<file path="src/rtl/muller_c_hs_sequencer_if.sv">
// Handshake, configuration and status bundle between the pad-side controller
// and the Muller C-element sequencer.
interface muller_c_hs_sequencer_if #(
   parameter int CNT_W  = 8,
   parameter int SKEW_W = 4
);
   logic              start;
   logic              stop;
   logic [CNT_W-1:0]  cfg_count;
   logic [SKEW_W-1:0] cfg_skew;
   logic              cfg_b_first;
   logic              c_in;
   logic              a_out;
   logic              b_out;
   logic              busy;
   logic              done;
   logic              err_early;
   logic              err_timeout;
   logic [CNT_W-1:0]  hs_count;

   modport master (
      output start, stop, cfg_count, cfg_skew, cfg_b_first, c_in,
      input  a_out, b_out, busy, done, err_early, err_timeout, hs_count
   );

   modport slave (
      input  start, stop, cfg_count, cfg_skew, cfg_b_first, c_in,
      output a_out, b_out, busy, done, err_early, err_timeout, hs_count
   );
endinterface

</file>
<file path="src/rtl/muller_c_hs_sequencer.sv">
// Drives a C-element through repeated four-phase handshakes, checks that its
// output only moves after both inputs agree, and counts completed handshakes.
//
//  state    | meaning
//  ---------+----------------------------------------------------------
//  S_IDLE   | waiting for an accepted start
//  S_R_LEAD | leading input goes high, skew timer loaded
//  S_R_SKEW | only leading input high; c must stay 0
//  S_R_WAIT | both inputs high; waiting for c to rise
//  S_F_LEAD | leading input goes low, skew timer loaded
//  S_F_SKEW | only trailing input high; c must stay 1
//  S_F_WAIT | both inputs low; waiting for c to fall
//  S_DONE   | one-cycle done pulse
//  S_ERROR  | early or timeout fault latched, inputs held low
module muller_c_hs_sequencer #(
   parameter int CNT_W   = 8,
   parameter int SKEW_W  = 4,
   parameter int TIMEOUT = 16
) (
   input logic                    clk,
   input logic                    rst_n,
   muller_c_hs_sequencer_if.slave hs
);
   localparam int TO_W = $clog2(TIMEOUT);
   localparam logic [TO_W-1:0] TO_LOAD = TO_W'(TIMEOUT - 1);

   typedef enum logic [3:0] {
      S_IDLE, S_R_LEAD, S_R_SKEW, S_R_WAIT,
      S_F_LEAD, S_F_SKEW, S_F_WAIT, S_DONE, S_ERROR
   } state_t;

   state_t            state_q, state_d;
   logic              c_s1, c_s2;
   logic [CNT_W-1:0]  cnt_q;
   logic [SKEW_W-1:0] skew_q;
   logic              b_first_q;
   logic [SKEW_W-1:0] skew_cnt_q, skew_cnt_d;
   logic [TO_W-1:0]   to_cnt_q, to_cnt_d;
   logic              lead_q, lead_d, trail_q, trail_d;
   logic [CNT_W-1:0]  hs_q, hs_d, hs_inc;
   logic              early_q, early_d, tout_q, tout_d;
   logic              cfg_load, idle_like, accept;

   assign hs_inc    = hs_q + CNT_W'(1);
   assign idle_like = (state_q == S_IDLE) || (state_q == S_DONE) || (state_q == S_ERROR);
   assign accept    = hs.start && (hs.cfg_count != '0) && idle_like;

   always_ff @(posedge clk or negedge rst_n) begin
      if (!rst_n) begin
         state_q    <= S_IDLE;
         c_s1       <= 1'b0;
         c_s2       <= 1'b0;
         cnt_q      <= '0;
         skew_q     <= '0;
         b_first_q  <= 1'b0;
         skew_cnt_q <= '0;
         to_cnt_q   <= '0;
         lead_q     <= 1'b0;
         trail_q    <= 1'b0;
         hs_q       <= '0;
         early_q    <= 1'b0;
         tout_q     <= 1'b0;
      end else begin
         c_s1       <= hs.c_in;
         c_s2       <= c_s1;
         state_q    <= state_d;
         skew_cnt_q <= skew_cnt_d;
         to_cnt_q   <= to_cnt_d;
         lead_q     <= lead_d;
         trail_q    <= trail_d;
         hs_q       <= hs_d;
         early_q    <= early_d;
         tout_q     <= tout_d;
         if (cfg_load) begin
            cnt_q     <= hs.cfg_count;
            skew_q    <= hs.cfg_skew;
            b_first_q <= hs.cfg_b_first;
         end
      end
   end

   always_comb begin
      state_d    = state_q;
      skew_cnt_d = skew_cnt_q;
      to_cnt_d   = to_cnt_q;
      lead_d     = lead_q;
      trail_d    = trail_q;
      hs_d       = hs_q;
      early_d    = early_q;
      tout_d     = tout_q;
      cfg_load   = 1'b0;

      // stop outranks start and every state transition
      if (hs.stop) begin
         state_d = S_IDLE;
         lead_d  = 1'b0;
         trail_d = 1'b0;
      end else if (accept) begin
         state_d  = S_R_LEAD;
         cfg_load = 1'b1;
         hs_d     = '0;
         early_d  = 1'b0;
         tout_d   = 1'b0;
         lead_d   = 1'b0;
         trail_d  = 1'b0;
      end else begin
         case (state_q)
            S_R_LEAD: begin
               lead_d     = 1'b1;
               skew_cnt_d = skew_q;
               if (skew_q == '0) begin
                  trail_d  = 1'b1;
                  to_cnt_d = TO_LOAD;
                  state_d  = S_R_WAIT;
               end else begin
                  state_d = S_R_SKEW;
               end
            end
            S_R_SKEW: begin
               skew_cnt_d = skew_cnt_q - SKEW_W'(1);
               if (c_s2) begin
                  early_d = 1'b1;
                  lead_d  = 1'b0;
                  trail_d = 1'b0;
                  state_d = S_ERROR;
               end else if (skew_cnt_q == SKEW_W'(1)) begin
                  trail_d  = 1'b1;
                  to_cnt_d = TO_LOAD;
                  state_d  = S_R_WAIT;
               end
            end
            S_R_WAIT: begin
               if (c_s2) begin
                  state_d = S_F_LEAD;
               end else if (to_cnt_q == '0) begin
                  tout_d  = 1'b1;
                  lead_d  = 1'b0;
                  trail_d = 1'b0;
                  state_d = S_ERROR;
               end else begin
                  to_cnt_d = to_cnt_q - TO_W'(1);
               end
            end
            S_F_LEAD: begin
               lead_d     = 1'b0;
               skew_cnt_d = skew_q;
               if (skew_q == '0) begin
                  trail_d  = 1'b0;
                  to_cnt_d = TO_LOAD;
                  state_d  = S_F_WAIT;
               end else begin
                  state_d = S_F_SKEW;
               end
            end
            S_F_SKEW: begin
               skew_cnt_d = skew_cnt_q - SKEW_W'(1);
               if (!c_s2) begin
                  early_d = 1'b1;
                  lead_d  = 1'b0;
                  trail_d = 1'b0;
                  state_d = S_ERROR;
               end else if (skew_cnt_q == SKEW_W'(1)) begin
                  trail_d  = 1'b0;
                  to_cnt_d = TO_LOAD;
                  state_d  = S_F_WAIT;
               end
            end
            S_F_WAIT: begin
               if (!c_s2) begin
                  hs_d    = hs_inc;
                  state_d = (hs_inc == cnt_q) ? S_DONE : S_R_LEAD;
               end else if (to_cnt_q == '0) begin
                  tout_d  = 1'b1;
                  lead_d  = 1'b0;
                  trail_d = 1'b0;
                  state_d = S_ERROR;
               end else begin
                  to_cnt_d = to_cnt_q - TO_W'(1);
               end
            end
            S_DONE:  state_d = S_IDLE;
            default: ;
         endcase
      end
   end

   assign hs.a_out       = b_first_q ? trail_q : lead_q;
   assign hs.b_out       = b_first_q ? lead_q : trail_q;
   assign hs.busy        = !idle_like;
   assign hs.done        = (state_q == S_DONE);
   assign hs.err_early   = early_q;
   assign hs.err_timeout = tout_q;
   assign hs.hs_count    = hs_q;
endmodule
</file>
<file path="src/flat_wrapper.sv">
// flat-port wrapper written by rule: the top's interface ports become plain ports
module muller_c_hs_sequencer_flat 
#(
   parameter int CNT_W   = 8,
   parameter int SKEW_W  = 4,
   parameter int TIMEOUT = 16
)
  (clk, rst_n, hs_start, hs_stop, hs_cfg_count, hs_cfg_skew, hs_cfg_b_first, hs_c_in, hs_a_out, hs_b_out, hs_busy, hs_done, hs_err_early, hs_err_timeout, hs_hs_count);
  muller_c_hs_sequencer_if #(.CNT_W(CNT_W), .SKEW_W(SKEW_W)) hs_i ();
  input logic clk;
  input logic rst_n;
  input wire logic [$bits(hs_i.start)-1:0] hs_start;
  input wire logic [$bits(hs_i.stop)-1:0] hs_stop;
  input wire logic [$bits(hs_i.cfg_count)-1:0] hs_cfg_count;
  input wire logic [$bits(hs_i.cfg_skew)-1:0] hs_cfg_skew;
  input wire logic [$bits(hs_i.cfg_b_first)-1:0] hs_cfg_b_first;
  input wire logic [$bits(hs_i.c_in)-1:0] hs_c_in;
  output wire logic [$bits(hs_i.a_out)-1:0] hs_a_out;
  output wire logic [$bits(hs_i.b_out)-1:0] hs_b_out;
  output wire logic [$bits(hs_i.busy)-1:0] hs_busy;
  output wire logic [$bits(hs_i.done)-1:0] hs_done;
  output wire logic [$bits(hs_i.err_early)-1:0] hs_err_early;
  output wire logic [$bits(hs_i.err_timeout)-1:0] hs_err_timeout;
  output wire logic [$bits(hs_i.hs_count)-1:0] hs_hs_count;
  assign hs_i.start = hs_start;
  assign hs_i.stop = hs_stop;
  assign hs_i.cfg_count = hs_cfg_count;
  assign hs_i.cfg_skew = hs_cfg_skew;
  assign hs_i.cfg_b_first = hs_cfg_b_first;
  assign hs_i.c_in = hs_c_in;
  assign hs_a_out = hs_i.a_out;
  assign hs_b_out = hs_i.b_out;
  assign hs_busy = hs_i.busy;
  assign hs_done = hs_i.done;
  assign hs_err_early = hs_i.err_early;
  assign hs_err_timeout = hs_i.err_timeout;
  assign hs_hs_count = hs_i.hs_count;
  muller_c_hs_sequencer #(.CNT_W(CNT_W), .SKEW_W(SKEW_W), .TIMEOUT(TIMEOUT)) u_core (.clk(clk), .rst_n(rst_n), .hs(hs_i));
endmodule
</file>
<file path="config.mk">
export PLATFORM = ihp-sg13g2
export DESIGN_NAME = muller_c_hs_sequencer_flat
export DESIGN_NICKNAME = d
export VERILOG_FILES = /design/src/rtl/muller_c_hs_sequencer_if.sv /design/src/rtl/muller_c_hs_sequencer.sv /design/src/flat_wrapper.sv
export SDC_FILE = /design/constraint.sdc
export NUM_CORES = 1
export LEC_CHECK = 0
export ABC_AREA = 0
export BUFFER_PORTS_ARGS = -buffer_cell sg13g2_buf_1
export CAP_MARGIN = 20
export CORE_AREA = 22 22 147 150
export DETAILED_ROUTE_END_ITERATION = 6
export DIE_AREA = 0 0 169 172
export RECOVER_POWER = 50
export SKIP_LAST_GASP = 1
export SYNTH_ARGS = -nofsm -noshare
export SYNTH_HDL_FRONTEND = slang
export SYNTH_SLANG_ARGS = --single-unit
</file>
<file path="constraint.sdc">
create_clock -name clk -period 1.8 [get_ports clk]
set_clock_uncertainty 0.1 [all_clocks]
set_input_delay 0.45 -clock clk [delete_from_list [all_inputs] [get_ports clk]]
set_output_delay 0.45 -clock clk [all_outputs]
set_load 0.02 [all_outputs]
</file>
==> results of run 1 <==
[cells by family (layout without fill, tap and decap cells)]
family | count (synthesis) | in the layout | share of synthesized area [%]
compound gates | 74 | 74 | 16.1
xor+xnor | 11 | 11 | 3.51
buf+inv | 28 | 92 | 6.11
flops | 39 | 39 | 42.0
mux | 18 | 18 | 7.19
simple gates | 121 | 121 | 25.1
[stage by stage]
step                hold WS (ns)  std cells  area [µm²]  setup slack, ns
floorplan                 0.0836        291        4550            0.155
global placement          0.0851        345        4870           0.0772
detailed placement        0.0874        345        4870           0.0447
CTS                       0.0914        355        5010            0.218
global route              0.0955        355        4980           0.0534
finish                    0.0901        355        4980            0.215
[power groups by stage]
stage	Combinational, mW	Clock [mW]	Sequential, mW
global placement	0.717	0	1.62
detailed placement	0.727	0	1.63
global route	0.814	0.435	1.63
CTS	0.734	0.397	1.61
floorplan	0.557	0	1.58
finish	0.737	0.381	1.61
[metal layers]
metal   global-route usage [%]  wire length, µm
Metal4                       0              168
Metal5                       0                0
Metal3                    7.50             4170
Metal2                    10.3             4670
[placed cells by master (no fill, tap or decap), types with 10 or more instances in the layout]
master / netlist / layout
mux2_1: 18 / 18
nor3_1: 12 / 12
o21ai_1: 31 / 31
nand2_1: 21 / 21
buf_1: 9 / 69
a21oi_1: 25 / 25
nand2b_1: 10 / 10
nor2b_1: 10 / 10
inv_1: 10 / 11
nor2_1: 23 / 23
dfrbpq_1: 39 / 39
[worst min-delay path by stage]
stage	cells past startpoint	slack [ns]	endpoint
CTS	0	0.09	u_core.c_s2$_DFF_PN0_
global route	0	0.1	u_core.c_s2$_DFF_PN0_
global placement	0	0.09	u_core.c_s2$_DFF_PN0_
detailed placement	0	0.09	u_core.c_s2$_DFF_PN0_
finish	0	0.09	u_core.c_s2$_DFF_PN0_
floorplan	0	0.08	u_core.c_s2$_DFF_PN0_
[cell type report]
cell class / count / area [µm²]
Clock buffer: 9 / 131
Clock inverter: 1 / 5.44
Fill cell: 1053 / 10600
Inverter: 11 / 61.7
Multi-Input combinational cell: 224 / 2360
Sequential cell: 39 / 1910
Timing Repair Buffer: 71 / 519
[state kept, by name (all words and copies together), names as in the netlist, 4 cells and up]
name	cells
u_core.cnt_q	8
u_core.hs.hs_count	8
u_core.skew_cnt_q	4
u_core.skew_q	4
u_core.state_q	4
u_core.to_cnt_q	4
==> impl_results.md, run 1 <==
- Syn Nets: 309
- Status: complete, no violations
- Tap cells: 0
- Yosys top cell by area: dfrbpq_1
- Period utilization: 88.1%
- H-tree levels: 3
- Area Overhead vs Synth: 9.66%
- First-pass GRT wire length: around 14000 µm
- Seq pwr share: about 59%
- Hold path startpoint: u_core.c_s1$_DFF_PN0_
- Max-slew headroom: around nine tenths
- Crit-path cells: and4_1 -> and3_1 -> mux2_1 -> and3_1 -> or4_1 -> a21oi_1 -> a21o_1
- Leak pwr: 675 nW
- # DRC: 0
- Type of the worst setup path: reg -> reg
- Fin nets: 374
- Row cnt: 33
- Most frequent cells after synthesis: 39 x dfrbpq_1, 31 x o21ai_1, 25 x a21oi_1
- Comb pwr share: a little over a quarter
- Final cell utilization of the core: 32.0%
- Max Buffers Root-to-Sink: 2
- Slowest cell on crit path: or4_1
- Initial Utilization: 29.2%
- P per Cell Area: 548 nW/µm²
- Max Cap Viol: 0
- First-pass DRT Iterations: 4
- Worst Path Required: 1.81 ns
- Top FF cell, synth: dfrbpq_1
- Num ports: 32
- Power Total: roughly 2.7 mW
- Synth top area cells: dfrbpq_1 42%, mux2_1 7.2%, o21ai_1 6.2%
- Capture point of the worst reg-to-reg path: u_core.state_q[1]$_DFFE_PN0P_
- Crit path depth: 7
- Die Width: 169 µm
- RSZ-0062 raised after global routing: no
- Antenna viol nets, final: 0
- Worst setup path start: u_core.hs.hs_count[3]$_DFFE_PN0P_
- Worst-Skew Late Latency: 0.23 ns
- Num CTS Buffers: 9
- Critical path's top delay family: simple AND/OR/NAND/NOR gates
- WL/cell: approximately 25 µm
- R2r worst-path depth: 7
- Final hold vios: 0
- Minimum clock period: 1.59 ns
- Via-to-Cell Ratio: around 6.3
- Gr usage total: 4.37%
- CP bufs+invs: 0
- Die height: 172 µm
- Final Setup Violations: 0
- Startpoint Class: flip-flop
- Post-synthesis cell area: ~4500 µm²
- Clk root buf: buf_4
- Setup_tns: 0 ns
- Largest net degree at the start of global routing: 9
- Max-fanout violation count: 0
- Port Buffers: 31
- Yosys cell types: 36
- Clock power frac: 14.0%
- NetSw: 0.728 mW
- Critical Path Max Stage Delay: 0.25 ns
- Fmax: roughly 630 MHz
- Sw Share: between 20% and 30%
- Worst EP arrival: 1.59 ns
- Crit end category: flip-flop
- Final WL: 9000 µm
- Yosys top cell area share: 42.0%
- Most used cell, CP: and3_1
- Post-CTS Hold Buffers: 0
- Routability cong.: approximately 0.50
- Diodes inserted: 0
- Reg-to-reg slack, setup: 0.21 ns
- Syn. warnings: 1
- Worst VDD drop: 4750 µV
- Num Clock Sinks: 39
- Worst Setup EP: u_core.state_q[1]$_DFFE_PN0P_
- Top-count cell post-synth: dfrbpq_1
- Number of antenna violations at the first check in global routing: 0
- Core region area: 15600 µm²
- CP Max Fanout: 7
- CTS tree: built
- Drt initial violations: 105
- Final Slew Violations: 0
- Die ar.: just under 30000 µm²
- Tightest Hold Check Type: reg -> reg
- Post-synthesis sequential area ratio: roughly 42%
- Routed via count: 2227
- Mean Syn Cell Area: 15.6 µm²
- R2r startpoint: u_core.hs.hs_count[3]$_DFFE_PN0P_
- Worst-Margin Slew: about 0.29 ns
- Post-CTS Resized: 0
- P_int: 2.00 mW
- Clock slew at reported path FFs: roughly 0.050 ns
- Postcts setup bufs: 0
- Vias in the first global route: 2375
- Cell count after synthesis: 291
- Register bit total from synthesis: 39
- Share of cells above drive strength 1: under 10%
- GRT Residual Overflow: 0
- Final HPWL DP: 7090 µm
Power figures use the tool's default switching activity.
==> run 2, diff against run 1 <==
--- a/config.mk
+++ b/config.mk
@@ -8,9 +8,12 @@
 export ABC_AREA = 0
 export BUFFER_PORTS_ARGS = -buffer_cell sg13g2_buf_1
 export CAP_MARGIN = 20
+export CELL_PAD_IN_SITES_DETAIL_PLACEMENT = 1
+export CELL_PAD_IN_SITES_GLOBAL_PLACEMENT = 1
 export CORE_AREA = 22 22 147 150
 export DETAILED_ROUTE_END_ITERATION = 6
 export DIE_AREA = 0 0 169 172
+export PLACE_DENSITY_LB_ADDON = 0.1
 export RECOVER_POWER = 50
 export SKIP_LAST_GASP = 1
 export SYNTH_ARGS = -nofsm -noshare
==> run 2 against run 1 <==
Net effect: worst hold slack gained 0.0083 ns; die area is the same; clock power barely moved; critical endpoint unchanged; register-to-register slack lost 0.03 ns; first-iteration DRC count shrank 6.7%.
==> impl_results.md, run 2 (synthesis results as in run 1) <==
- Die ar.: 29100 µm²
- Core region area: approximately 16000 µm²
- Capture point of the worst reg-to-reg path: u_core.state_q[1]$_DFFE_PN0P_
- Final WL: 9980 µm
- Port Buffers: 31
- Startpoint Class: flip-flop
- Postcts setup bufs: 0
- PnR worst setup slack: about 0.19 ns
- Type of the worst setup path: reg -> reg
- Tap cells: 0
- Fmax: slightly above 600 MHz
- Final HPWL DP: 8190 µm
- Commonest non-fill, non-tap cell in the layout: buf_1
- Fill cells: 1160
- CTS tree: built
- R2r worst-path depth: 7
- Max Buffers Root-to-Sink: 2
- Clk root buf: buf_4
- Crit end category: flip-flop
- # DRC: 0
- Leak pwr: 645 nW
- Area Overhead vs Synth: 10.3%
- Fin nets: 376
- Num Clock Sinks: 39
- Crit-path cells: and4_1 -> and3_1 -> mux2_1 -> and3_1 -> or4_1 -> a21oi_1 -> a21o_1
- Largest net degree at the start of global routing: 9
- Critical Path Max Stage Delay: 0.26 ns
- Setup_tns: 0 ns
- Final hold vios: 0
- P per Cell Area: 546 nW/µm²
- Worst EP arrival: 1.62 ns
- Die height: 172 µm
- DP Worst Slack: 0.0187 ns
- Sequential cell area: between 1500 and 2000 µm²
- Most used cell, CP: and3_1
- Final Setup Violations: 0
- Status: complete, no violations
- Max-slew headroom: 90.9%
- Num CTS Buffers: 9
- Row cnt: 33
- First-pass DRT Iterations: 4
- Minimum clock period: 1.61 ns
- GRT Residual Overflow: 0
- R2r startpoint: u_core.hs.hs_count[0]$_DFFE_PN0P_
- Period utilization: 89.5%
- RSZ-0062 raised after global routing: no
- Num ports: 32
- Max Cap Viol: 0
- Drt initial violations: 98
- CP bufs+invs: 0
- Max-fanout violation count: 0
- Worst Path Required: 1.81 ns
- Multi-input logic area: approximately 2400 µm²
- Clock slew at reported path FFs: about 0.05 ns
- Slowest cell on crit path: or4_1
- Die Width: ~170 µm
- Vias in the first global route: 2405
- Routed via count: ~2200
- Number of antenna violations at the first check in global routing: 0
- Antenna viol nets, final: 0
- First-pass GRT wire length: between 15000 and 20000 µm
- Tightest Hold Check Type: reg -> reg
- WL/cell: 28.0 µm
- Hold Path Stages: 0
- Via-to-Cell Ratio: 6.27
- Commonest non-fill, non-tap cells in the layout: 68 x buf_1, 39 x dfrbpq_1, 31 x o21ai_1, 25 x a21oi_1, 23 x nor2_1
- Share of cells above drive strength 1: under 10%
- Reg-to-reg slack, setup: 0.19 ns
- Gr usage total: approximately 4.9%
- Worst-Margin Slew: 0.228 ns
- H-tree levels: 3
- Hold worst-path end: u_core.c_s2$_DFF_PN0_
- CP Max Fanout: 7
- Worst VDD drop: a little under 5000 µV
- Diodes inserted: 0
- Routability cong.: 0.490
- Final Slew Violations: 0
- Worst-Skew Late Latency: 0.23 ns
- Initial Utilization: 29.2%
- Hold path startpoint: u_core.c_s1$_DFF_PN0_
- Critical path's top delay family: simple AND/OR/NAND/NOR gates
-- run 2: timing repair --
action | CTS | global route
hold buffers | 0 | 0
gates resized for setup | 0 | 1
endpoints found under the setup margin | 0 | 1
-- run 2: area by class of cell --
cell class / instances / share of cell area, %
timing repair buffer: 73 / 10.8
clock inverter: 1 / 0.109
multi-input combinational: 224 / 47.2
sequential: 39 / 38.1
clock buffer: 9 / 2.61
inverter: 11 / 1.23
-- run 2: worst max path at each step --
stage	startpoint	slack, ns	depth (start not counted)	end
finish	u_core.hs.hs_count[0]$_DFFE_PN0P_	0.19	7	u_core.state_q[1]$_DFFE_PN0P_
global route	u_core.state_q[2]$_DFFE_PN0P_	0.05	9	u_core.hs.hs_count[2]$_DFFE_PN0P_
CTS	u_core.hs.hs_count[0]$_DFFE_PN0P_	0.16	7	u_core.state_q[2]$_DFFE_PN0P_
detailed placement	hs_cfg_count[0]	0.02	7	u_core.to_cnt_q[0]$_DFFE_PN0P_
global placement	hs_cfg_count[0]	0.08	7	u_core.to_cnt_q[0]$_DFFE_PN0P_
floorplan	u_core.hs.hs_count[2]$_DFFE_PN0P_	0.16	10	u_core.state_q[2]$_DFFE_PN0P_
-- run 2: worst reg2reg max path: cells and delay by family, from the launching register on --
kind	cells	stage delay, ns
and+or+nand+nor	4	0.76
DFF	1	0.24
AOI/OAI and AO/OA	2	0.19
muxes	1	0.19
-- run 2: through the flow --
| stage | utilization (%) | cell area [µm²] | power (mW) | hold WS (ns) | instances |
|---|---|---|---|---|---|
| 2_1_floorplan | - | 4550 | 2.14 | 0.0836 | 291 |
| 3_3_place_gp | 31.3 | 4870 | 2.38 | 0.0839 | 347 |
| 3_5_place_dp | 31.3 | 4870 | 2.38 | 0.0850 | 347 |
| 4_1_cts | 32.1 | 5000 | 2.77 | 0.102 | 357 |
| 5_1_grt | 32.2 | 5010 | 2.89 | 0.106 | 357 |
| 6_report | 32.2 | 5010 | 2.74 | 0.0984 | 357 |
-- run 2: per-layer routing --
metal	vias to the layer above	share of wire [%]	global-route usage, %	routed length [µm]
Metal2	1022	56	12.7	5610
Metal4	0	1.1	0.0797	105
Metal1	1191	-	-	-
Metal5	-	0	0	0
Metal3	24	43	7.33	4270
-- run 2: power by group --
group          total (mW)  switching (mW)  internal [mW]
Clock               0.381           0.196          0.185
Combinational       0.741           0.389          0.352
Sequential           1.62           0.148           1.47
==> run 3, diff against run 2 <==
--- a/config.mk
+++ b/config.mk
@@ -15,6 +15,7 @@
 export DIE_AREA = 0 0 169 172
 export PLACE_DENSITY_LB_ADDON = 0.1
 export RECOVER_POWER = 50
+export SETUP_SLACK_MARGIN = 0.3
 export SKIP_LAST_GASP = 1
 export SYNTH_ARGS = -nofsm -noshare
 export SYNTH_HDL_FRONTEND = slang
==> run 3 against run 2 <==
Net effect: worst setup slack improved by 0.14 ns; combinational power up 16%; count of clock-buffer cells in the layout rose by 6; fmax increased by 9.5%; flip-flop and latch count did not move; first-iteration DRC count decreased by 21%; design area rose by 9.4%; register-to-register slack better by 0.15 ns; power up 6.5%; die area stayed put; non-clock buffer count increased by 29; critical path depth down 2; critical path type is now reg -> out; largest cell class unchanged.
==> impl_results.md, run 3 (synthesis results as in run 1) <==
- Status: complete, no violations
- Final Slew Violations: 0
- Clk root buf: buf_4
- Num ports: 32
- First-pass DRT Iterations: 4
- # DRC: 0
- Fmax: a little under 700 MHz
- Capture point of the worst reg-to-reg path: u_core.to_cnt_q[2]$_DFFE_PN0P_
- Commonest non-fill, non-tap cell in the layout: buf_1
- Period utilization: 81.7%
- CTS tree: built
- Final Setup Violations: 0
- Routed via count: 2383
- CP Max Fanout: 3
- Critical Path Max Stage Delay: 0.21 ns
- Crit-path cells: buf_1 -> and2_2 -> a21o_2 -> inv_4 -> buf_8
- Leak pwr: 613 nW
- Worst-Skew Late Latency: 0.23 ns
- Antenna viol nets, final: 0
- Max-fanout violation count: 0
- Via-to-Cell Ratio: roughly 6.1
- Max Cap Viol: 0
- Drt initial violations: 77
- Critical path's top delay family: flip-flops
- Die Width: 169 µm
- Tightest Hold Check Type: reg -> reg
- Fill cells: 1173
- RSZ-0062 raised after global routing: yes
- Reg-to-reg slack, setup: 0.34 ns
- Num Clock Sinks: 39
- R2r worst-path depth: 10
- Max-slew headroom: 89.9%
- Port Buffers: 31
- Power Total: 2.92 mW
- Final hold vios: 0
- Final cell utilization of the core: between 30% and 40%
- Max Buffers Root-to-Sink: 2
- Fin nets: between 400 and 500
- Worst EP arrival: 0.92 ns
- Core region area: 15600 µm²
- Crit end category: primary output
- Largest net degree at the start of global routing: 9
- P per Cell Area: 532 nW/µm²
- Number of antenna violations at the first check in global routing: 0
- Setup_tns: 0 ns
- Gr usage total: between 5 and 6%
- Slowest cell on crit path: dfrbpq_2
- Routability cong.: roughly 0.49
- Share of cells above drive strength 1: roughly 17%
- First-pass GRT wire length: approximately 16000 µm
- Worst VDD drop: about 4300 µV
- Final WL: 10400 µm
- Type of the worst setup path: reg -> out
- Hold Path Stages: 0
- Minimum clock period: roughly 1.5 ns
- Diodes inserted: 0
- Worst-Margin Slew: 0.254 ns
- GRT Residual Overflow: 0
- Worst Path Required: 1.25 ns
- Commonest non-fill, non-tap cells in the layout: 87 x buf_1, 31 x o21ai_1, 31 x dfrbpq_1, 22 x nor2_1, 21 x a21oi_1
- H-tree levels: 3
- Startpoint Class: flip-flop
- CP bufs+invs: 3
- Row cnt: 33
- R2r startpoint: u_core.state_q[2]$_DFFE_PN0P_
- Die ar.: 29100 µm²
- Hold path startpoint: u_core.c_s1$_DFF_PN0_
- Clock slew at reported path FFs: 0.05 ns
- Tap cells: 0
- Die height: 172 µm
- WL/cell: ~27 µm
- Num CTS Buffers: 9
- Crit path depth: 5
- Area Overhead vs Synth: 20.6%
- Hold worst-path end: u_core.c_s2$_DFF_PN0_
- Vias in the first global route: 2483
- Final HPWL DP: approximately 7900 µm
- Initial Utilization: 29.2%
## run 3: cell types whose count changed in the layout (fill, tap and decap cells not counted), moves of 5 or more
cell      previous run  this run
buf_8                0         5
nor2b_2              1         6
nor2b_1             10         5
buf_1               68        87
dfrbpq_2             0         8
buf_2                5        12
dfrbpq_1            39        31
## run 3: worst max-delay path by stage
stage / startpoint / to / slack [ns]
after floorplan: u_core.hs.hs_count[1]$_DFFE_PN0P_ / u_core.state_q[2]$_DFFE_PN0P_ / 0.24
after global placement: hs_cfg_count[6] / u_core.skew_cnt_q[0]$_DFFE_PN0P_ / 0.12
after detailed placement: hs_cfg_count[6] / u_core.skew_cnt_q[0]$_DFFE_PN0P_ / 0.04
after CTS: u_core.state_q[2]$_DFFE_PN0P_ / hs_busy / 0.28
after global routing: u_core.hs.hs_count[3]$_DFFE_PN0P_ / u_core.state_q[2]$_DFFE_PN0P_ / 0.26
final: u_core.state_q[2]$_DFFE_PN0P_ / hs_busy / 0.33
## run 3: report_power, final
part | internal (mW) | switching [mW] | total [mW]
clock network | 0.223 | 0.213 | 0.436
logic | 0.431 | 0.428 | 0.859
registers | 1.47 | 0.147 | 1.62
## run 3: routing by layer
layer | vias up | routed length [µm] | GRT usage (%)
Metal1 | 1254 | - | -
Metal2 | 1097 | 5810 | 13.3
Metal3 | 32 | 4430 | 7.46
Metal4 | 0 | 180 | 0
Metal5 | - | 0 | 0
## run 3: through the flow
step	area (µm²)	worst slack [ns]	hold WS [ns]	instances
2_1_floorplan	4560	0.243	0.0836	291
3_3_place_gp	4940	0.118	0.0853	346
3_5_place_dp	4940	0.0412	0.0848	346
4_1_cts	5210	0.282	0.0984	368
5_1_grt	5480	0.257	0.102	392
6_report	5480	0.330	0.0973	392
## run 3: layout make-up
cell class	instances	area (µm²)	share of cell area, %
clock buffers	15	174	3.18
clock inverters	1	5.44	0.0993
inverters	11	67.1	1.22
multi-input cells	224	2440	44.5
flip-flops and latches	39	1930	35.1
repair buffers	102	873	15.9
## run 3: timing repair
action	4_1_cts	5_1_grt
hold buffers	0	0
resized for setup	13	30
setup buffers	6	24
pin swaps	6	22
setup endpoints to repair	30	19
## run 3: worst reg2reg max path, stage delays in order (launching register included)
cell      delay (ns)
dfrbpq_2        0.21
buf_1           0.08
and2_2          0.13
buf_8           0.08
or3_1           0.09
a21oi_2         0.05
a21o_1          0.12
nor4_2          0.21
buf_2           0.14
o21ai_1         0.05
a22oi_1         0.08
